**src/rtl/rom_load_ctrl.sv**
```systemverilog
// Turns the programmer's level write strobes into single-cycle PRG/CHR memory writes,
// range-checks and counts bytes, and holds the NES core in reset until both images are loaded.
module rom_load_ctrl #(
  parameter int PRG_AW   = 15,
  parameter int CHR_AW   = 13,
  parameter int RST_HOLD = 16
) (
  input  logic              CLK,
  input  logic              RESET_N,
  input  logic [15:0]       ROM_ADDR,
  input  logic [7:0]        ROM_DATA,
  input  logic              PRG_ROM_WRITE,
  input  logic              CHR_ROM_WRITE,
  output logic              PRG_WE,
  output logic [PRG_AW-1:0] PRG_WADDR,
  output logic              CHR_WE,
  output logic [CHR_AW-1:0] CHR_WADDR,
  output logic [7:0]        WDATA,
  output logic              NES_RESET_N,
  output logic              LOADING,
  output logic              DONE,
  output logic              ADDR_ERR
);

  localparam int TW = (RST_HOLD > 1) ? $clog2(RST_HOLD) : 1;
  localparam logic [TW-1:0]   HOLD_LAST = TW'(RST_HOLD - 1);
  localparam logic [PRG_AW:0] PRG_FULL  = {1'b1, {PRG_AW{1'b0}}};
  localparam logic [CHR_AW:0] CHR_FULL  = {1'b1, {CHR_AW{1'b0}}};

  typedef enum logic [1:0] {
    ST_IDLE = 2'd0,
    ST_LOAD = 2'd1,
    ST_HOLD = 2'd2,
    ST_RUN  = 2'd3
  } state_t;

  state_t            state_r;
  logic [TW-1:0]     timer_r;
  logic              prg_q_r;
  logic              chr_q_r;
  logic [PRG_AW:0]   prg_cnt_r;
  logic [CHR_AW:0]   chr_cnt_r;

  logic              prg_rise_s;
  logic              chr_rise_s;
  logic              prg_acc_s;
  logic              chr_acc_s;
  logic              any_acc_s;
  logic              wr_err_s;
  logic              prg_full_s;
  logic              chr_full_s;
  logic              reload_s;
  logic [PRG_AW:0]   prg_cnt_n_s;
  logic [CHR_AW:0]   chr_cnt_n_s;

  // Strobe edge detect, accept/reject decode and next counter values
  always_comb begin
    prg_rise_s  = PRG_ROM_WRITE & ~prg_q_r;
    chr_rise_s  = CHR_ROM_WRITE & ~chr_q_r;
    // A simultaneous PRG+CHR rise is ambiguous, so neither side is accepted
    prg_acc_s   = prg_rise_s & ~chr_rise_s & ((ROM_ADDR >> PRG_AW) == 16'd0);
    chr_acc_s   = chr_rise_s & ~prg_rise_s & ((ROM_ADDR >> CHR_AW) == 16'd0);
    any_acc_s   = prg_acc_s | chr_acc_s;
    wr_err_s    = (prg_rise_s | chr_rise_s) & ~any_acc_s;
    prg_full_s  = (prg_cnt_r == PRG_FULL);
    chr_full_s  = (chr_cnt_r == CHR_FULL);
    reload_s    = any_acc_s & ((state_r == ST_HOLD) | (state_r == ST_RUN));
    prg_cnt_n_s = prg_cnt_r;
    chr_cnt_n_s = chr_cnt_r;
    if (reload_s) begin
      prg_cnt_n_s = {{PRG_AW{1'b0}}, prg_acc_s};
      chr_cnt_n_s = {{CHR_AW{1'b0}}, chr_acc_s};
    end else begin
      if (prg_acc_s && !prg_full_s) begin
        prg_cnt_n_s = prg_cnt_r + {{PRG_AW{1'b0}}, 1'b1};
      end else begin
        prg_cnt_n_s = prg_cnt_r;
      end
      if (chr_acc_s && !chr_full_s) begin
        chr_cnt_n_s = chr_cnt_r + {{CHR_AW{1'b0}}, 1'b1};
      end else begin
        chr_cnt_n_s = chr_cnt_r;
      end
    end
  end

  // Write pulse generation, address/data capture, byte counters and sticky error
  always_ff @(posedge CLK or negedge RESET_N) begin
    if (!RESET_N) begin
      prg_q_r   <= 1'b0;
      chr_q_r   <= 1'b0;
      PRG_WE    <= 1'b0;
      CHR_WE    <= 1'b0;
      PRG_WADDR <= {PRG_AW{1'b0}};
      CHR_WADDR <= {CHR_AW{1'b0}};
      WDATA     <= 8'h00;
      prg_cnt_r <= {(PRG_AW + 1){1'b0}};
      chr_cnt_r <= {(CHR_AW + 1){1'b0}};
      ADDR_ERR  <= 1'b0;
    end else begin
      prg_q_r   <= PRG_ROM_WRITE;
      chr_q_r   <= CHR_ROM_WRITE;
      PRG_WE    <= prg_acc_s;
      CHR_WE    <= chr_acc_s;
      prg_cnt_r <= prg_cnt_n_s;
      chr_cnt_r <= chr_cnt_n_s;
      if (prg_acc_s) begin
        PRG_WADDR <= ROM_ADDR[PRG_AW-1:0];
        WDATA     <= ROM_DATA;
      end
      if (chr_acc_s) begin
        CHR_WADDR <= ROM_ADDR[CHR_AW-1:0];
        WDATA     <= ROM_DATA;
      end
      if (wr_err_s) begin
        ADDR_ERR <= 1'b1;
      end
    end
  end

  // Load sequencing FSM with registered status outputs and post-load reset hold timer
  always_ff @(posedge CLK or negedge RESET_N) begin
    if (!RESET_N) begin
      state_r     <= ST_IDLE;
      timer_r     <= {TW{1'b0}};
      LOADING     <= 1'b0;
      DONE        <= 1'b0;
      NES_RESET_N <= 1'b0;
    end else begin
      case (state_r)
        ST_IDLE: begin
          if (any_acc_s) begin
            state_r <= ST_LOAD;
            LOADING <= 1'b1;
          end
        end
        ST_LOAD: begin
          if (prg_full_s && chr_full_s) begin
            state_r <= ST_HOLD;
            timer_r <= {TW{1'b0}};
            LOADING <= 1'b0;
          end
        end
        ST_HOLD: begin
          if (any_acc_s) begin
            state_r <= ST_LOAD;
            LOADING <= 1'b1;
          end else if (timer_r == HOLD_LAST) begin
            state_r     <= ST_RUN;
            DONE        <= 1'b1;
            NES_RESET_N <= 1'b1;
          end else begin
            timer_r <= timer_r + {{(TW - 1){1'b0}}, 1'b1};
          end
        end
        ST_RUN: begin
          if (any_acc_s) begin
            state_r     <= ST_LOAD;
            LOADING     <= 1'b1;
            DONE        <= 1'b0;
            NES_RESET_N <= 1'b0;
          end
        end
        default: begin
          state_r     <= ST_IDLE;
          timer_r     <= {TW{1'b0}};
          LOADING     <= 1'b0;
          DONE        <= 1'b0;
          NES_RESET_N <= 1'b0;
        end
      endcase
    end
  end

endmodule

```
**config.mk**
```make
export PLATFORM = asap7
export DESIGN_NAME = rom_load_ctrl
export DESIGN_NICKNAME = d
export VERILOG_FILES = /design/src/rtl/rom_load_ctrl.sv
export SDC_FILE = /design/constraint.sdc
export NUM_CORES = 1
export LEC_CHECK = 0
export ABC_AREA = 1
export BUFFER_PORTS_ARGS = -buffer_cell BUFx2_ASAP7_75t_R
export CAP_MARGIN = 20
export CORE_UTILIZATION = 53
export CORNER = TC
export DETAILED_ROUTE_END_ITERATION = 10
export PLACE_DENSITY = 0.75
export SKIP_LAST_GASP = 1
export SLEW_MARGIN = 20
export SYNTH_ARGS = -nofsm -noshare
export SYNTH_HDL_FRONTEND = slang
export SYNTH_SLANG_ARGS = --single-unit
```
**constraint.sdc**
```tcl
# times in ps, capacitances in fF
create_clock -name CLK -period 280 [get_ports CLK]
set_clock_uncertainty 5 [all_clocks]
set_input_delay 14 -clock CLK [delete_from_list [all_inputs] [get_ports CLK]]
set_output_delay 14 -clock CLK [all_outputs]
set_load 0.5 [all_outputs]
```
**asap7_excerpts/config.mk**
```make
# From asap7/config.mk (excerpt)
# The design's config.mk overrides what is set with ?=.
export DONT_USE_CELLS          = *x1p*_ASAP7* *xp*_ASAP7*
export DONT_USE_CELLS          += SDF* ICG*
export MIN_ROUTING_LAYER       ?= M2
export MIN_CLK_ROUTING_LAYER   ?= M4
export MAX_ROUTING_LAYER       ?= M7
```
**asap7_excerpts/tech.lef**
```lef
# From asap7/lef/asap7_tech_1x_201209.lef (excerpt)
LAYER M2
  TYPE ROUTING ;
  DIRECTION HORIZONTAL ;
  WIDTH 0.018 ;
  PITCH 0.045 0.036 ;
END M2
LAYER M3
  TYPE ROUTING ;
  DIRECTION VERTICAL ;
  PITCH 0.036 ;
  WIDTH 0.018 ;
END M3
LAYER M4
  TYPE ROUTING ;
  DIRECTION HORIZONTAL ;
  PITCH 0.048 ;
  WIDTH 0.024 ;
END M4
LAYER M5
  TYPE ROUTING ;
  DIRECTION VERTICAL ;
  PITCH 0.048 ;
  WIDTH 0.024 ;
END M5
LAYER M6
  TYPE ROUTING ;
  DIRECTION HORIZONTAL ;
  PITCH 0.064 ;
  WIDTH 0.032 ;
END M6
LAYER M7
  TYPE ROUTING ;
  DIRECTION VERTICAL ;
  PITCH 0.064 ;
  WIDTH 0.032 ;
  TYPE ROUTING ;
  DIRECTION VERTICAL ;
END M7
# From asap7/lef/asap7sc7p5t_28_R_1x_220121a.lef (excerpt)
SITE asap7sc7p5t
  CLASS CORE ;
  SIZE 0.054 BY 0.270 ;
END asap7sc7p5t
```
**asap7_excerpts/setRC.tcl**
```tcl
# From asap7/setRC.tcl (excerpt)
# kohm/um and fF/um, for estimates until the routed wires are extracted.
set_layer_rc -layer M2 -resistance 4.62311E-02 -capacitance 1.84542E-01
set_layer_rc -layer M3 -resistance 3.63251E-02 -capacitance 1.53955E-01
set_layer_rc -layer M4 -resistance 2.03083E-02 -capacitance 1.89434E-01
set_layer_rc -layer M5 -resistance 1.93005E-02 -capacitance 1.71593E-01
set_layer_rc -layer M6 -resistance 1.18619E-02 -capacitance 1.76146E-01
set_layer_rc -layer M7 -resistance 1.25311E-02 -capacitance 1.47030E-01
set_wire_rc -signal -resistance 3.23151E-02 -capacitance 1.73323E-01
set_wire_rc -clock -resistance 5.13971E-02 -capacitance 1.44549E-01
```
**asap7_excerpts/cells.lib**
```liberty
/* Excerpt of the cell library that the flow read, with its values unchanged. It holds, for a
   selection of cell families, the type with the most instances after synthesis of the first run.
   Some cells of the worst setup path after layout of the first run are included. Some of that
   path's arcs have their delay table, with only the index points near the path's slews and loads.
   Of an arc's conditions, only those that set its delay on the path are kept. The other tables are
   samples, cut to their first index points. Units and nominal conditions, the same in each file,
   are given once. Other cells, attributes and tables are omitted. */
/* asap7/lib/NLDM/asap7sc7p5t_AO_RVT_TT_nldm_211120.lib.gz */
library (asap7sc7p5t_AO_RVT_TT_nldm_211120) {
  delay_model : table_lookup;
  capacitive_load_unit (1,ff);
  leakage_power_unit : "1pW";
  time_unit : "1ps";
  voltage_unit : "1V";
  nom_temperature : 25;
  nom_voltage : 0.7;
  operating_conditions (PVT_0P7V_25C) {
    process : 1;
    temperature : 25;
    voltage : 0.7;
  }
  lu_table_template (delay_template_7x7_x1) {
    variable_1 : input_net_transition;
    variable_2 : total_output_net_capacitance;
  }
  cell (AOI21x1_ASAP7_75t_R) {
    area : 0.11664;
    pin (Y) {
      direction : output;
      function : "(!A1 * !B) + (!A2 * !B)";
      timing () {
        related_pin : "B";
        timing_sense : negative_unate;
        timing_type : combinational;
        when : "(A1 * !A2)";
        cell_rise (delay_template_7x7_x1) {
          index_1 ("10, 20, 40");
          index_2 ("0.36, 0.72, 1.44, 2.88");
          values ( \
            "10.3047, 11.7541, 14.7002, 20.4118", \
            "13.0771, 14.8806, 17.9231, 23.5692", \
            "16.8376, 19.17, 23.2923, 30.0869" \
          );
        }
      }
    }
    pin (A1) {
      direction : input;
      capacitance : 1.11252;
      rise_capacitance : 1.09883;
      fall_capacitance : 1.11252;
    }
    pin (A2) {
      direction : input;
      capacitance : 0.963289;
      rise_capacitance : 0.963289;
      fall_capacitance : 0.962465;
    }
    pin (B) {
      direction : input;
      capacitance : 1.13437;
      rise_capacitance : 1.13437;
      fall_capacitance : 1.1324;
    }
  }
}
/* asap7/lib/NLDM/asap7sc7p5t_INVBUF_RVT_TT_nldm_220122.lib.gz */
library (asap7sc7p5t_INVBUF_RVT_TT_nldm_211120) {
  lu_table_template (delay_template_7x7_x1) {
    variable_1 : input_net_transition;
    variable_2 : total_output_net_capacitance;
  }
  cell (BUFx4f_ASAP7_75t_R) {
    area : 0.11664;
    pin (Y) {
      direction : output;
      function : "A";
      timing () {
        related_pin : "A";
        timing_sense : positive_unate;
        timing_type : combinational;
        cell_rise (delay_template_7x7_x1) {
          index_1 ("40, 80");
          index_2 ("5.76, 11.52");
          values ( \
            "29.9432, 36.0322", \
            "37.0291, 43.1207" \
          );
        }
      }
    }
    pin (A) {
      direction : input;
      capacitance : 1.00419;
      rise_capacitance : 1.00419;
      fall_capacitance : 1.00375;
    }
  }
  cell (INVx1_ASAP7_75t_R) {
    area : 0.04374;
    leakage_power () {
      value : 51.1588;
    }
    pin (Y) {
      direction : output;
      function : "!A";
    }
    pin (A) {
      direction : input;
      capacitance : 0.619928;
      rise_capacitance : 0.619928;
      fall_capacitance : 0.619647;
    }
  }
}
/* asap7/lib/NLDM/asap7sc7p5t_SEQ_RVT_TT_nldm_220123.lib */
library (asap7sc7p5t_SEQ_RVT_TT_nldm_220123) {
  lu_table_template (delay_template_7x7) {
    variable_1 : input_net_transition;
    variable_2 : total_output_net_capacitance;
  }
  power_lut_template (passive_power_template_7x1) {
    variable_1 : input_transition_time;
  }
  cell (DFFASRHQNx1_ASAP7_75t_R) {
    area : 0.37908;
    leakage_power () {
      value : 288.555;
    }
    pin (QN) {
      direction : output;
      function : "IQN";
      timing () {
        related_pin : "CLK";
        timing_sense : non_unate;
        timing_type : rising_edge;
        cell_fall (delay_template_7x7) {
          index_1 ("20, 40");
          index_2 ("2.88, 5.76, 11.52");
          values ( \
            "72.3062, 85.7377, 107.359", \
            "77.9739, 91.4094, 113.046" \
          );
        }
      }
    }
    pin (CLK) {
      direction : input;
      capacitance : 0.462899;
      rise_capacitance : 0.462899;
      fall_capacitance : 0.461096;
      internal_power () {
        when : "(!D * !RESETN * !SETN * !QN)";
        rise_power (passive_power_template_7x1) {
          index_1 ("5, 10");
          values ( \
            "0.267014, 0.264108" \
          );
        }
      }
    }
    pin (D) {
      direction : input;
      capacitance : 0.561679;
      rise_capacitance : 0.561679;
      fall_capacitance : 0.558755;
    }
    pin (RESETN) {
      direction : input;
      capacitance : 0.73979;
      rise_capacitance : 0.73979;
      fall_capacitance : 0.737324;
    }
    pin (SETN) {
      direction : input;
      capacitance : 1.07945;
      rise_capacitance : 1.07724;
      fall_capacitance : 1.07945;
    }
    ff (IQN,IQNN) {
      clear : "!SETN";
      clocked_on : "CLK";
      next_state : "!D";
      preset : "!RESETN";
    }
  }
}
/* asap7/lib/NLDM/asap7sc7p5t_SIMPLE_RVT_TT_nldm_211120.lib.gz */
library (asap7sc7p5t_SIMPLE_RVT_TT_nldm_211120) {
  lu_table_template (delay_template_7x7_x1) {
    variable_1 : input_net_transition;
    variable_2 : total_output_net_capacitance;
  }
  power_lut_template (power_template_7x7_x1) {
    variable_1 : input_transition_time;
    variable_2 : total_output_net_capacitance;
  }
  cell (NAND2x2_ASAP7_75t_R) {
    area : 0.1458;
    pin (Y) {
      direction : output;
      function : "(!A) + (!B)";
      timing () {
        related_pin : "A";
        timing_sense : negative_unate;
        timing_type : combinational;
        cell_rise (delay_template_7x7_x1) {
          index_1 ("10, 20, 40, 80");
          index_2 ("1.44, 2.88, 5.76, 11.52, 23.04");
          values ( \
            "12.0015, 14.9962, 20.89, 32.3737, 55.2773", \
            "15.6461, 18.69, 24.5359, 36.0475, 58.9927", \
            "21.1904, 25.2834, 32.0861, 43.7188, 66.3631", \
            "28.903, 34.6813, 43.8463, 58.3173, 81.7271" \
          );
        }
      }
    }
    pin (A) {
      direction : input;
      capacitance : 1.92205;
      rise_capacitance : 1.92205;
      fall_capacitance : 1.84754;
    }
    pin (B) {
      direction : input;
      capacitance : 2.03952;
      rise_capacitance : 2.03814;
      fall_capacitance : 2.03952;
    }
  }
  cell (NOR2x1_ASAP7_75t_R) {
    area : 0.08748;
    leakage_power () {
      value : 82.0628;
    }
    pin (Y) {
      direction : output;
      function : "(!A * !B)";
      timing () {
        related_pin : "B";
        timing_sense : negative_unate;
        timing_type : combinational;
        cell_fall (delay_template_7x7_x1) {
          index_1 ("20, 40");
          index_2 ("0.72, 1.44, 2.88, 5.76");
          values ( \
            "11.6821, 14.8341, 19.867, 29.299", \
            "15.2783, 19.5744, 26.2043, 36.3938" \
          );
        }
      }
      internal_power () {
        related_pin : "B";
        rise_power (power_template_7x7_x1) {
          index_1 ("5, 10, 20");
          index_2 ("0.72, 1.44");
          values ( \
            "0.228081, 0.232551", \
            "0.22085, 0.227728", \
            "0.215885, 0.21955" \
          );
        }
      }
    }
    pin (A) {
      direction : input;
      capacitance : 1.00136;
      rise_capacitance : 0.963743;
      fall_capacitance : 1.00136;
    }
    pin (B) {
      direction : input;
      capacitance : 1.01718;
      rise_capacitance : 1.01718;
      fall_capacitance : 1.01471;
    }
  }
}
```
Yosys cells after proc, flatten, opt, wreduce, memory -nomap -nowiden

Index checks and enable logic that the tools add are counted.

Add/subtract/negate cells: 3
$mul: 0
Div/mod/pow operators: 0
Order comparisons: 0
Eq/ne operators: 14
Shift-type cells: 0
Muxes and demuxes: 22
Bitwise gates (word level): 16
Reduce and logical (&&, ||, !) cells: 19

Operator list:

| kind                                                                    | count |
|---|---|
| 16-bit zero test                                                        | 2 |
| 16-bit 2-to-1 mux                                                       | 2 |
| 14-bit 2-to-1 mux                                                       | 2 |
| 16-bit by 1-bit adder with 16-bit output, second input constant         | 1 |
| 16-bit == test, second input constant                                   | 1 |
| 8-bit 2-to-1 mux                                                        | 2 |
| 14-bit by 1-bit adder with 14-bit output, second input constant         | 1 |
| 14-bit == test, second input constant                                   | 1 |
| 4-bit 2-to-1 mux                                                        | 3 |
| 2-bit nonzero test                                                      | 5 |
| 1-bit bitwise AND                                                       | 8 |
| 2-bit 2-to-1 mux                                                        | 4 |
| 2-bit inequality test, second input constant                            | 4 |
| 4-bit one-hot mux with 2 select lines                                   | 1 |
| 4-bit AND reduction                                                     | 2 |
| 2-bit by 1-bit inequality test with 1-bit output, second input constant | 3 |
| 2-bit one-hot mux with 3 select lines                                   | 1 |
| 1-bit 2-to-1 mux                                                        | 5 |
| 1-bit NOT                                                               | 5 |
| 4-bit by 1-bit adder with 4-bit output, second input constant           | 1 |
| 2-bit == test, second input constant                                    | 2 |
| 4-bit == test, second input constant                                    | 1 |
| 1-bit one-hot mux with 2 select lines                                   | 2 |
| 1-bit logical AND                                                       | 3 |
| 9 further kinds                                                         | 12 |

Register bits: 79
Bits in latches: 0
RAM bits: 0
ROM bits: 0
Input port bits: 28
Output and inout port bits: 42
Word-level logic and storage cells: 88
Memories: 0

Depth between registers and ports, before layout

Gate-level depths: netlist of the first run.

Depth in word-level cells: 8
Depth in mapped cells: 9
Depth with buffers taken out: 9

Worst setup path before layout of the first run

OpenSTA, ideal clock, no wires.

Path type: flip-flop to flip-flop
Start point: register prg_cnt_r[4]
End point: register prg_cnt_r[13]
Data arrival time: 248.2 ps
Data required time: 247.0 ps
Slack: -1.2 ps
Stages on the path, launching flop included: 8
Buffers on the path: 0
Clock period less this slack: 281.2 ps
Cell sequence: DFFASRHQNx1 -> NAND2x2 -> INVx3 -> NAND2x2 -> NOR2x2 -> AOI21x1 -> NOR2x2 -> OAI21x1

Word-level cells in the longest chain between the ends: 4
Elaborated cells between the ends (all ways): 7
Those cells by class: add/sub: 1; eq/ne: 1; mux: 2; reduce/logical: 3

Ends and longest elaborated chain:

| element                                                                                          | line | RTL |
|---|---|---|
| from (decl)                                                                                      | 41   | `logic [PRG_AW:0] prg_cnt_r;` |
| from (signal assigned)                                                                           | 97   | `prg_cnt_r <= {(PRG_AW + 1){1'b0}};` |
| from (signal assigned)                                                                           | 105  | `prg_cnt_r <= prg_cnt_n_s;` |
| parallel branches: the longest is 4 deep, another holds 16-bit by 1-bit adder with 16-bit output | -    |  |

Parallel ways; which one is timed is not known. The select of a mux whose other input is x is not followed.
A chain may end at the register's enable or synchronous reset.

Worst setup path after layout of the first run

Start point: register prg_q_r
End point: register prg_cnt_r[3]

Word-level cells in the longest chain between the ends: 8
Elaborated cells between the ends (all ways): 12
Those cells by class: mux: 1; bitwise: 9; reduce/logical: 2

Ends and longest elaborated chain:

| element                                                 | line | RTL |
|---|---|---|
| from (decl)                                             | 39   | `logic prg_q_r;` |
| from (signal assigned)                                  | 90   | `prg_q_r <= 1'b0;` |
| from (signal assigned)                                  | 101  | `prg_q_r <= PRG_ROM_WRITE;` |
| 1-bit NOT (*)                                           | 58   | `prg_rise_s = PRG_ROM_WRITE & ~prg_q_r;` |
| 1-bit bitwise AND (*)                                   | 58   |  |
| 1-bit NOT                                               | 62   | `chr_acc_s = chr_rise_s & ~prg_rise_s & ((ROM_ADDR >> CHR_AW) == 16'd0);` |
| 1-bit bitwise AND (2 in a row)                          | 62   |  |
| 1-bit bitwise OR                                        | 63   | `any_acc_s = prg_acc_s \| chr_acc_s;` |
| 1-bit bitwise AND                                       | 67   | `reload_s = any_acc_s & ((state_r == ST_HOLD) \| (state_r == ST_RUN));` |
| 16-bit 2-to-1 mux or 2-bit nonzero test (tied branches) | -    |  |

Mark *: on every way between the ends. The rest lies on a longest branch, timed or not.

Cells and area after synthesis of the first run, for the excerpt's cell types

Instances and area:

| cell type        | count | total area (sq um) |
|---|---|---|
| NOR2x1           | 88    | 7.698 |
| INVx1            | 83    | 3.630 |
| DFFASRHQNx1      | 79    | 29.947 |
| AOI21x1          | 19    | 2.216 |
| NAND2x2          | 9     | 1.312 |
| other types (23) | 227   | 23.518 |
| all cells        | 505   | 68.322 |

Cell delays on the worst setup path of the routed design of the first run

With extracted wires. A load is pins plus wire; the timer also models wire resistance, so a delay can differ from the table's value at that load.

Path type: flip-flop to flip-flop
Clock arrival at the launching flip-flop: 63.5 ps

Arcs:

| cell type   | arc     | edges      | wire delay to the input (ps) | input slew (ps) | fanout | load (fF) | cell delay (ps) |
|---|---|---|---|---|---|---|---|
| DFFASRHQNx1 | CLK->QN | rise->fall | 0.0                          | 24.1            | 2      | 3.26      | 75.1 |
| NAND2x2     | A->Y    | fall->rise | 0.2                          | 41.2            | 2      | 1.74      | 22.3 |
| NOR2x1      | B->Y    | rise->fall | 0.1                          | 21.9            | 1      | 1.91      | 16.9 |
| NAND2x2     | A->Y    | fall->rise | 0.1                          | 21.0            | 4      | 5.19      | 23.6 |
| NAND2x2     | A->Y    | rise->fall | 0.4                          | 31.2            | 2      | 3.33      | 15.4 |
| NAND2x2     | A->Y    | fall->rise | 0.5                          | 21.2            | 5      | 8.07      | 29.3 |
| BUFx4f      | A->Y    | rise->rise | 0.4                          | 46.4            | 8      | 9.06      | 33.8 |
| OAI21x1     | B->Y    | rise->fall | 2.0                          | 26.7            | 1      | 1.31      | 15.9 |
| AOI21x1     | B->Y    | fall->rise | 0.1                          | 17.4            | 1      | 1.12      | 15.7 |

Data arrival time: 315.6 ps
Data required time: 320.8 ps
Slack: 5.2 ps

==> results.json, run 1 <==
{
  "cts_num_sinks": 79,
  "drive_gt1_share_pct": 33.5,
  "tightestPinTransition_ps": 104,
  "hold_viol": 0,
  "area_delta_synth_final_pct": 32.8,
  "reg2reg_from": "prg_q_r$_DFF_PN0_",
  "cp-start-kind": "register",
  "gp_congestion": 0.541,
  "ir_worst_vdd_mv": 8.99,
  "initial_core_util_pct": 54.7,
  "cts_made_buffers": 9,
  "power.density_mw_per_mm2": 10500,
  "p_leak_nw": 68.4,
  "ios": 70,
  "setup_violations": 0,
  "rsz0062_at_grt": "yes",
  "hold_path_class": "in -> async",
  "syn_avg_cell_area_sq_um": 0.135,
  "synth-seq-cells": 79,
  "yosysWarnings": 1,
  "grt_pass1_vias": 5117,
  "rows": 41,
  "vias": 5249,
  "core-area_sq_um": 125,
  "grt_usage_pct": 9.89,
  "fmax_mhz": 3640,
  "die_y_um": 13.4,
  "grt-ovfl-total": 0,
  "die_x_um": 13.4,
  "mostFrequentLayoutCells": "BUFx2 (157), NOR2x1 (88), INVx1 (83)",
  "ant_nets": 0,
  "period_share_pct": 98.1,
  "drt_iter0_markers": 74,
  "critPathLaunch": "prg_q_r$_DFF_PN0_",
  "cp_data_arrival_time_ps": 316,
  "clk_path_buf_depth": 2,
  "numPortBuffers": 69,
  "slew_headroom_pct": 67.5,
  "fill_cells": 578,
  "dpl_cell_area_sq_um": 82.1,
  "first_pass_iters": 3,
  "total_power_w": 0.000950,
  "crit_type": "reg -> reg",
  "clk_pin_slew_ps": 25,
  "via_per_inst": 6.03,
  "grt_pass1_wl_um": 2310,
  "yosysSeqAreaShare_pct": 43.8,
  "required_ps": 321,
  "status": "finished clean",
  "post-route-util_pct": 72.6,
  "finalInstanceArea_sq_um": 90.7,
  "nets": 813,
  "syn_inst": 505,
  "cts_tree": "built",
  "htree_levels": 3,
  "die-area_sq_um": 178,
  "drcViolationCount": 0,
  "syn_area_sq_um": 68.3,
  "final_common_cell": "BUFx2",
  "clk_latency_ps": 65,
  "hpwl_um": 944,
  "root_buffer": "BUFx4",
  "synth_cell_types": 28,
  "grt_max_degree": 30,
  "wl_per_cell_um": 1.58,
  "diodes": 0,
  "whs_ps": 8.94,
  "end_kind": "register",
  "drv_slew": 0,
  "cap_violations": 0,
  "drt_wl_total_um": 1370,
  "period_needed_ps": 275,
  "cp_max_fo": 8
}
==> cells in the mapped netlist (all sizes together) <==
cell | n | area [sq um]
INV | 89 | 4.02
AND2 | 9 | 0.904
NOR2 | 93 | 8.43
XNOR2 | 1 | 0.160
OA22 | 1 | 0.146
NAND2 | 72 | 6.82
AND3 | 8 | 0.700
OAI21 | 35 | 4.08
OR4 | 1 | 0.102
AO21 | 45 | 3.94
AND4 | 1 | 0.102
BUF | 13 | 1.11
NOR3 | 8 | 1.28
DFFASRHQN | 79 | 29.9
OR3 | 2 | 0.175
NAND3 | 16 | 2.57
AOI21 | 19 | 2.22
OA21 | 6 | 0.612
XOR2 | 6 | 0.962
TIEHI | 1 | 0.0437
==> cells by family (layout without fill, tap and decap cells) <==
group	count (synthesis)	after routing	synth area share, %
AND/OR/NAND/NOR	210	210	30.9
AO/OA/AOI/OAI	106	106	16.1
buffers and inverters	102	308	7.51
flip-flops	79	79	43.8
XOR/XNOR	7	7	1.64
other	1	79	0.0640
==> worst max-delay path, cell delays in order, from the launching register on <==
cell         delay, ps
DFFASRHQNx1         75
NAND2x2             22
NOR2x1              17
NAND2x2             24
NAND2x2             15
NAND2x2             29
BUFx4f              34
OAI21x1             16
AOI21x1             16
==> report_power, final <==
part	internal [W]	leakage, nW	switching (W)
combinational	0.000186	53.8	0.000188
sequential	0.000333	12.9	0.0000524
clock	0.0000700	1.63	0.000120
total	0.000589	68.4	0.000361
==> stage by stage <==
stage / instances / TNS, ps / setup WS, ps
2_1_floorplan: 583 / 0 / 0.200
3_3_place_gp: 763 / -5.73 / -3.58
3_5_place_dp: 763 / -30.2 / -13.2
4_1_cts: 865 / 0 / 2.34
5_1_grt: 871 / -2.92 / -0.985
6_report: 871 / 0 / 5.18
==> layer usage <==
layer	track usage (%)	wire length (um)	part of all wire [%]
M2	20.5	473	34
M3	21.9	739	54
M4	2.17	97	7.1
M5	3.59	63	4.6
M6	0	0	0
M7	0	0	0
==> cell type report <==
type,count,area [sq um],share of cell area [%]
Multi-Input combinational cell,323,33.3,36.7
Sequential cell,79,29.9,33.0
Timing Repair Buffer,204,16.2,17.8
Inverter,89,4.02,4.44
Tie cell,79,3.46,3.81
Tap cell,82,2.39,2.64
Clock buffer,10,0.991,1.09
Clock inverter,5,0.423,0.466
==> final timing paths <==
check | slack (ps) | end | depth (start not counted)
max | 5 | prg_cnt_r[3]$_DFFE_PN0P_ | 8
min | 9 | prg_cnt_r[15]$_DFFE_PN0P_ | 5
max reg2reg | 5 | prg_cnt_r[3]$_DFFE_PN0P_ | 8
min reg2reg | 52 | LOADING$_DFFE_PN0P_ | 1
max in group asynchronous | 206 | WDATA[0]$_DFFE_PN0P_ | 5
min in group CLK | 11 | WDATA[4]$_DFFE_PN0P_ | 5
==> state kept, by name, indices dropped and copies added, names as in the netlist, 2 cells and up <==
register / count
CHR_WADDR: 13
chr_cnt_r: 14
prg_cnt_r: 16
timer_r: 4
PRG_WADDR: 15
state_r: 2
WDATA: 8
==> what timing repair did <==
item,in CTS,in global routing
cloned,0,0
endpoints found under the hold margin,61,1
setup buffers,1,5
hold buffers,86,1
resized for setup,1,5
pin swaps,1,3
endpoints found under the setup margin,3,23
Note: power is estimated with default switching activity, not from simulation.
==> run 2, diff against run 1 <==
CORE_UTILIZATION = 49   (was 53)
CTS_CLUSTER_SIZE = 20   (was default)
PLACE_DENSITY = 0.7   (was 0.75)
==> run 2 against run 1 <==
Net effect: clock power is 16% higher; critical endpoint is now WDATA[6]$_DFFE_PN0P_; core utilization shrank 5.9 points; total power rose by 2.4%; combinational power decreased by 2%; worst hold slack got worse by 4.7 ps; setup slack better by 2.2 ps; cell area grew 0.55%; via count down 2.9%.
==> results.json, run 2 (synthesis results as in run 1) <==
{
  "use_m3_pct": 19.6,
  "clk_latency_ps": 65,
  "grt_use_m2_pct": 18.0,
  "fill_cells": 662,
  "via_per_inst": 5.82,
  "whs_ps": 4.28,
  "path_cells": "NAND2x2 -> NOR2x1 -> NAND2x2 -> NAND2x2 -> BUFx3 -> BUFx3 -> NOR2x1 -> AO21x1",
  "crit_type": "reg -> reg",
  "drt_iter0_markers": 70,
  "p_int_w": 0.000602,
  "root_buffer": "BUFx4",
  "nets": 813,
  "grt_max_degree": 38,
  "rows": 43,
  "largest_reg_flops": 16,
  "final_common_cell": "BUFx2",
  "ios": 70,
  "grt_pass1_vias": 5005,
  "hold_viol": 0,
  "initial_core_util_pct": 50.0,
  "switching_power_w": 0.000370,
  "drv_slew": 0,
  "fmax_mhz": 3670,
  "clk_pin_slew_ps": 27,
  "pre_cts_slack_ps": -14.6,
  "grt_usage_pct": 8.89,
  "cp_data_arrival_time_ps": 316,
  "first_pass_iters": 3,
  "drive_gt1_share_pct": 33.5,
  "core-area_sq_um": 137,
  "period_needed_ps": 273,
  "min_to": "ADDR_ERR$_DFFE_PN0P_",
  "hpwl_um": 945,
  "swShare_pct": 38.1,
  "cpPeakStageDelay_ps": 75,
  "required_ps": 323,
  "hold_path_class": "in -> reg",
  "total_power_w": 0.000972,
  "cap_violations": 0,
  "reg2reg_from": "prg_q_r$_DFF_PN0_",
  "cts_tree": "built",
  "clk_path_buf_depth": 2,
  "share_comb_of_total_power_pct": 37.7,
  "die_y_um": 13.8,
  "wl_per_cell_um": 1.53,
  "die_x_um": 13.8,
  "top_regs": "prg_cnt_r (16), PRG_WADDR (15), chr_cnt_r (14)",
  "cts_num_sinks": 79,
  "gp_congestion": 0.528,
  "grt-ovfl-total": 0,
  "ant_nets": 0,
  "p_leak_nw": 68.3,
  "tightestPinTransition_ps": 102,
  "p_clk_share_pct": 22.6,
  "htree_levels": 3,
  "area_delta_synth_final_pct": 33.5,
  "tns_ps": 0,
  "worst_path_most_repeated_cell": "NAND2x2",
  "mostFrequentLayoutCells": "BUFx2 (156), NOR2x1 (88), INVx1 (83)",
  "grt_pass1_wl_um": 2220,
  "cp-start-kind": "register",
  "top_usage_layer": "M3",
  "setup_violations": 0,
  "ir_worst_vdd_mv": 6.19,
  "slew_headroom_pct": 68.2,
  "whs_path_depth": 4,
  "drcViolationCount": 0,
  "crit_slowest_cell": "DFFASRHQNx1",
  "numPortBuffers": 69,
  "largest_register": "prg_cnt_r",
  "period_share_pct": 97.4,
  "seqPwrFrac_pct": 39.7,
  "worstRegToRegCells": 8,
  "drt_wl_total_um": 1340,
  "post-route-util_pct": 66.7,
  "end_kind": "register",
  "setup_ws_ps": 7.37,
  "cts_made_buffers": 9,
  "status": "finished clean",
  "worstReg2RegEnd": "WDATA[6]$_DFFE_PN0P_",
  "use_m4_pct": 2.21,
  "vias": 5096,
  "holdCritStartpoint": "ROM_ADDR[15]",
  "power.density_mw_per_mm2": 10700,
  "diodes": 0,
  "die-area_sq_um": 191,
  "cp_max_fo": 16,
  "r2r_setup_slack_ps": 7
}
## run 2: cell count changes in the layout (fill, tap and decap cells not counted), moves of 2 or more
cell	previous run	this run
BUFx4f	2	0
BUFx6f	6	4
BUFx3	39	43
BUFx10	0	2
INVx3	4	1
## run 2: routing by layer
layer  part of all wire, %  vias up  wire length, um
M1                       -     2040                -
M2                      36     2780              478
M3                      54      207              719
M4                     5.8       67               77
M5                     4.6        2               61
M6                       0        0                0
M7                       0        -                0
## run 2: cell type report
cell class / instances / area (sq um) / share of cell area (%)
multi-input cells: 323 / 33.4 / 36.6
flip-flops and latches: 79 / 29.9 / 32.8
repair buffers: 204 / 15.9 / 17.5
inverters: 89 / 4.02 / 4.41
tie cells: 79 / 3.46 / 3.79
well taps: 86 / 2.51 / 2.75
clock buffers: 10 / 1.12 / 1.23
clock inverters: 6 / 0.831 / 0.911
## run 2: critical path, delay by kind of cell (launching register included)
| family | cells | cell delay, ps |
|---|---|---|
| simple gates | 5 | 91 |
| flops | 1 | 75 |
| compound gates | 1 | 20 |
| buf+inv | 2 | 61 |
## run 2: how the worst max path moves through the flow
stage                                        start                         to  slack (ps)  cells after the start
after floorplan           prg_cnt_r[4]$_DFFE_PN0P_  prg_cnt_r[13]$_DFFE_PN0P_         0.2                      7
after global placement    prg_cnt_r[0]$_DFFE_PN0P_   prg_cnt_r[0]$_DFFE_PN0P_         -12                      7
after detailed placement  prg_cnt_r[0]$_DFFE_PN0P_   prg_cnt_r[0]$_DFFE_PN0P_         -15                      7
after CTS                 prg_cnt_r[0]$_DFFE_PN0P_  prg_cnt_r[13]$_DFFE_PN0P_           1                      8
after global routing             prg_q_r$_DFF_PN0_       WDATA[6]$_DFFE_PN0P_        -0.6                      8
final                            prg_q_r$_DFF_PN0_       WDATA[6]$_DFFE_PN0P_           7                      8
## run 2: what timing repair did
item	4_1_cts	5_1_grt
resized for setup	1	1
setup buffers	3	4
endpoints found under the setup margin	4	10
pin swaps	1	3
hold endpoints to repair	59	0
hold buffers	87	0
## run 2: power by group through the flow
stage	clock network (W)	registers (W)	logic, W
after global placement	0	0.000392	0.000326
after floorplan	0	0.000397	0.000224
after global routing	0.000235	0.000390	0.000385
after detailed placement	0	0.000394	0.000329
after CTS	0.000223	0.000386	0.000358
final	0.000220	0.000386	0.000366
## run 2: per-stage QoR
step / std cells / area [sq um]
after detailed placement: 766 / 82.0
after floorplan: 583 / 71.7
final: 876 / 91.2
after global routing: 876 / 91.2
after global placement: 766 / 82.0
after CTS: 872 / 90.7
==> run 3, diff against run 2 <==
ABC_AREA = default   (was 1)
ABC_CLOCK_PERIOD_IN_PS = 225   (was default)
PLACE_DENSITY = 0.71   (was 0.7)
clock period = 225 ps   (was 280 ps; I/O delays follow)
==> run 3 against run 2 <==
Net effect: the run now ends with setup timing unresolved; via count shrank 5.3%; die area shrank 14%; global-route usage grew 1.0 points; cell area shrank 4.0%; core utilization grew 11 points; first-iteration DRC count grew 2.9%; fmax shrank 5.7%; critical path depth shrank 3; cell count shrank 11%; synthesized cell count shrank 24%; worst hold slack lost 0.80 ps.
==> results.json, run 3 <==
{
  "cap_violations": 0,
  "area_delta_synth_final_pct": 53.0,
  "via_per_inst": 6.21,
  "grt_usage_pct": 9.93,
  "m4_length_um": 135,
  "cp_data_arrival_time_ps": 334,
  "crit_type": "reg -> reg",
  "violations": "setup timing",
  "syn_inst": 385,
  "post-route-util_pct": 77.4,
  "final_common_cell": "BUFx2",
  "reg2reg_from": "chr_cnt_r[3]$_DFFE_PN0P_",
  "swShare_pct": 34.2,
  "ant_nets": 0,
  "drive_gt1_share_pct": 49.4,
  "synth_cell_types": 35,
  "grt_max_degree": 31,
  "synth-seq-cells": 79,
  "pre_cts_slack_ps": -61.1,
  "worst_path_most_repeated_cell": "OR5x1",
  "grt_pass1_wl_um": 2130,
  "yosysWarnings": 1,
  "end_kind": "register",
  "fmax_mhz": 3460,
  "initial_core_util_pct": 50.5,
  "worstReg2RegEnd": "chr_cnt_r[9]$_DFFE_PN0P_",
  "ios": 70,
  "whs_ps": 3.48,
  "top_regs": "prg_cnt_r (16), PRG_WADDR (15), chr_cnt_r (14)",
  "drt-m2-wl_um": 488,
  "required_ps": 270,
  "synth_most_common_cell": "DFFASRHQNx1",
  "clk_pin_slew_ps": 29,
  "hpwl_um": 850,
  "fill_cells": 497,
  "tns_ps": -3291,
  "clk_latency_ps": 66,
  "ys_top_cells_by_count": "DFFASRHQNx1 (79), INVx1 (63), AO21x1 (48)",
  "tightestPinTransition_ps": 111,
  "first_pass_iters": 3,
  "numPortBuffers": 69,
  "hold_viol": 0,
  "cp_max_fo": 4,
  "power.density_mw_per_mm2": 11300,
  "drt_wl_total_um": 1360,
  "core-area_sq_um": 113,
  "grt-ovfl-total": 0,
  "drv_slew": 0,
  "yosysSeqAreaShare_pct": 52.4,
  "largest_reg_flops": 16,
  "slew_headroom_pct": 65.2,
  "wl_per_cell_um": 1.75,
  "fin_cells": 777,
  "top_layer_used": "M5",
  "mostFrequentLayoutCells": "BUFx2 (132), DFFASRHQNx1 (79), TIEHIx1 (79)",
  "cts_made_buffers": 9,
  "drt_iter0_markers": 72,
  "path_cells": "OR5x1 -> OR5x1 -> OR4x1 -> XOR2x2 -> AND2x4",
  "path_buf_inv": 0,
  "syn_avg_cell_area_sq_um": 0.149,
  "clk_path_buf_depth": 2,
  "worstRegToRegCells": 5,
  "crit_cells": 5,
  "cpPeakStageDelay_ps": 67,
  "root_buffer": "BUFx4",
  "nets": 722,
  "diodes": 0,
  "cts_tree": "built",
  "numPlacedInstances": 667,
  "async_flop_share_pct": 100,
  "share_comb_of_total_power_pct": 32.0,
  "routed-wl-m3_um": 692,
  "drcViolationCount": 0,
  "syn_area_sq_um": 57.2,
  "p_clk_share_pct": 28.2,
  "setup_violations": 76,
  "grt_pass1_vias": 4601,
  "synth_top_area_share_pct": 52.4,
  "crit_path_end": "chr_cnt_r[9]$_DFFE_PN0P_",
  "die_y_um": 12.8,
  "ir_worst_vdd_mv": 7.56,
  "yosys.area.top_type": "DFFASRHQNx1",
  "cp-start-kind": "register",
  "vias": 4827,
  "rsz0062_at_grt": "yes",
  "seqPwrFrac_pct": 39.8,
  "p_leak_nw": 84.0,
  "hold_path_class": "in -> async",
  "gp_congestion": 0.533,
  "path_delay_family": "simple AND/OR/NAND/NOR gates",
  "htree_levels": 3,
  "r2r_setup_slack_ps": -64,
  "critPathLaunch": "chr_cnt_r[3]$_DFFE_PN0P_",
  "switching_power_w": 0.000337,
  "status": "finished with violations",
  "crit_slowest_cell": "DFFASRHQNx1",
  "die-area_sq_um": 164,
  "die_x_um": 12.8,
  "period_needed_ps": 289,
  "setup_ws_ps": -64.0,
  "cts_num_sinks": 79,
  "synthTopCellsByArea": "DFFASRHQNx1 (52%), AO21x1 (7.3%), AND2x2 (6.0%)",
  "period_share_pct": 128,
  "largest_register": "prg_cnt_r",
  "ys.flop_type": "DFFASRHQNx1",
  "p_int_w": 0.000648,
  "rows": 39
}
[run 3: cell types whose count changed after synthesis, moves of 9 or more]
| cell | change |
|---|---|
| AND2x2 | +32 |
| AOI21x1 | -13 |
| INVx1 | -20 |
| NAND2x1 | -57 |
| NAND2x2 | -9 |
| NAND3x1 | -15 |
| NOR2x1 | -81 |
| OAI21x1 | -22 |
| OR3x1 | +12 |
| OR4x1 | +12 |
[run 3: through the flow]
step / total power, W / area [sq um]
after CTS: 0.000974 / 85.7
after floorplan: 0.000558 / 62.8
after detailed placement: 0.000670 / 74.7
final: 0.000985 / 87.5
after global routing: 0.00102 / 87.5
after global placement: 0.000666 / 74.7
[run 3: final cells by class]
class	instances	area [sq um]	share of cell area, %
multi-input combinational	223	25.3	28.8
sequential	79	29.9	34.2
tap	78	2.27	2.60
timing repair inverter	1	0.146	0.167
inverter	64	3.03	3.46
tie	79	3.46	3.95
timing repair buffer	237	21.5	24.5
clock buffer	10	1.12	1.28
clock inverter	6	0.846	0.966
[run 3: kinds of logic (layout without fill, tap and decap cells)]
group	Yosys count	after routing	share of synthesized area, %
other cells	1	79	0.0765
compound gates	90	91	16.3
simple gates	121	121	20.6
xor+xnor	11	11	3.08
buf+inv	83	318	7.65
flops	79	79	52.4
[run 3: worst min-delay path, delay by kind of cell]
| kind | cells | cell delay [ps] |
|---|---|---|
| buffers and inverters | 5 | 97 |
[run 3: power groups by stage]
stage | Combinational, W | Clock [W] | Sequential, W
6_report | 0.000315 | 0.000278 | 0.000392
5_1_grt | 0.000331 | 0.000292 | 0.000395
4_1_cts | 0.000305 | 0.000278 | 0.000391
3_5_place_dp | 0.000270 | 0 | 0.000400
3_3_place_gp | 0.000266 | 0 | 0.000400
2_1_floorplan | 0.000156 | 0 | 0.000402
[run 3: worst min path at each step]
| stage | startpoint | to | slack [ps] | cells past startpoint |
|---|---|---|---|---|
| after floorplan | RESET_N | ADDR_ERR$_DFFE_PN0P_ | -15 | 0 |
| after global placement | PRG_ROM_WRITE | prg_q_r$_DFF_PN0_ | 13 | 1 |
| after detailed placement | PRG_ROM_WRITE | prg_q_r$_DFF_PN0_ | 13 | 1 |
| after CTS | RESET_N | ADDR_ERR$_DFFE_PN0P_ | 3 | 5 |
| after global routing | RESET_N | CHR_WADDR[5]$_DFFE_PN0P_ | 3 | 5 |
| final | RESET_N | PRG_WADDR[6]$_DFFE_PN0P_ | 3 | 5 |
[run 3: timing repair]
action	4_1_cts	5_1_grt
setup endpoints to repair	77	76
gates resized for setup	48	25
gates cloned	5	0
pin swaps	56	28
hold endpoints to repair	63	0
hold buffers	63	0
setup buffers	22	5
[run 3: metal layers]
layer	up-vias	track usage, %
M7	-	0
M6	0	0
M5	0	2.93
M4	45	2.96
M3	323	20.4
M2	2639	22.3
M1	1820	-
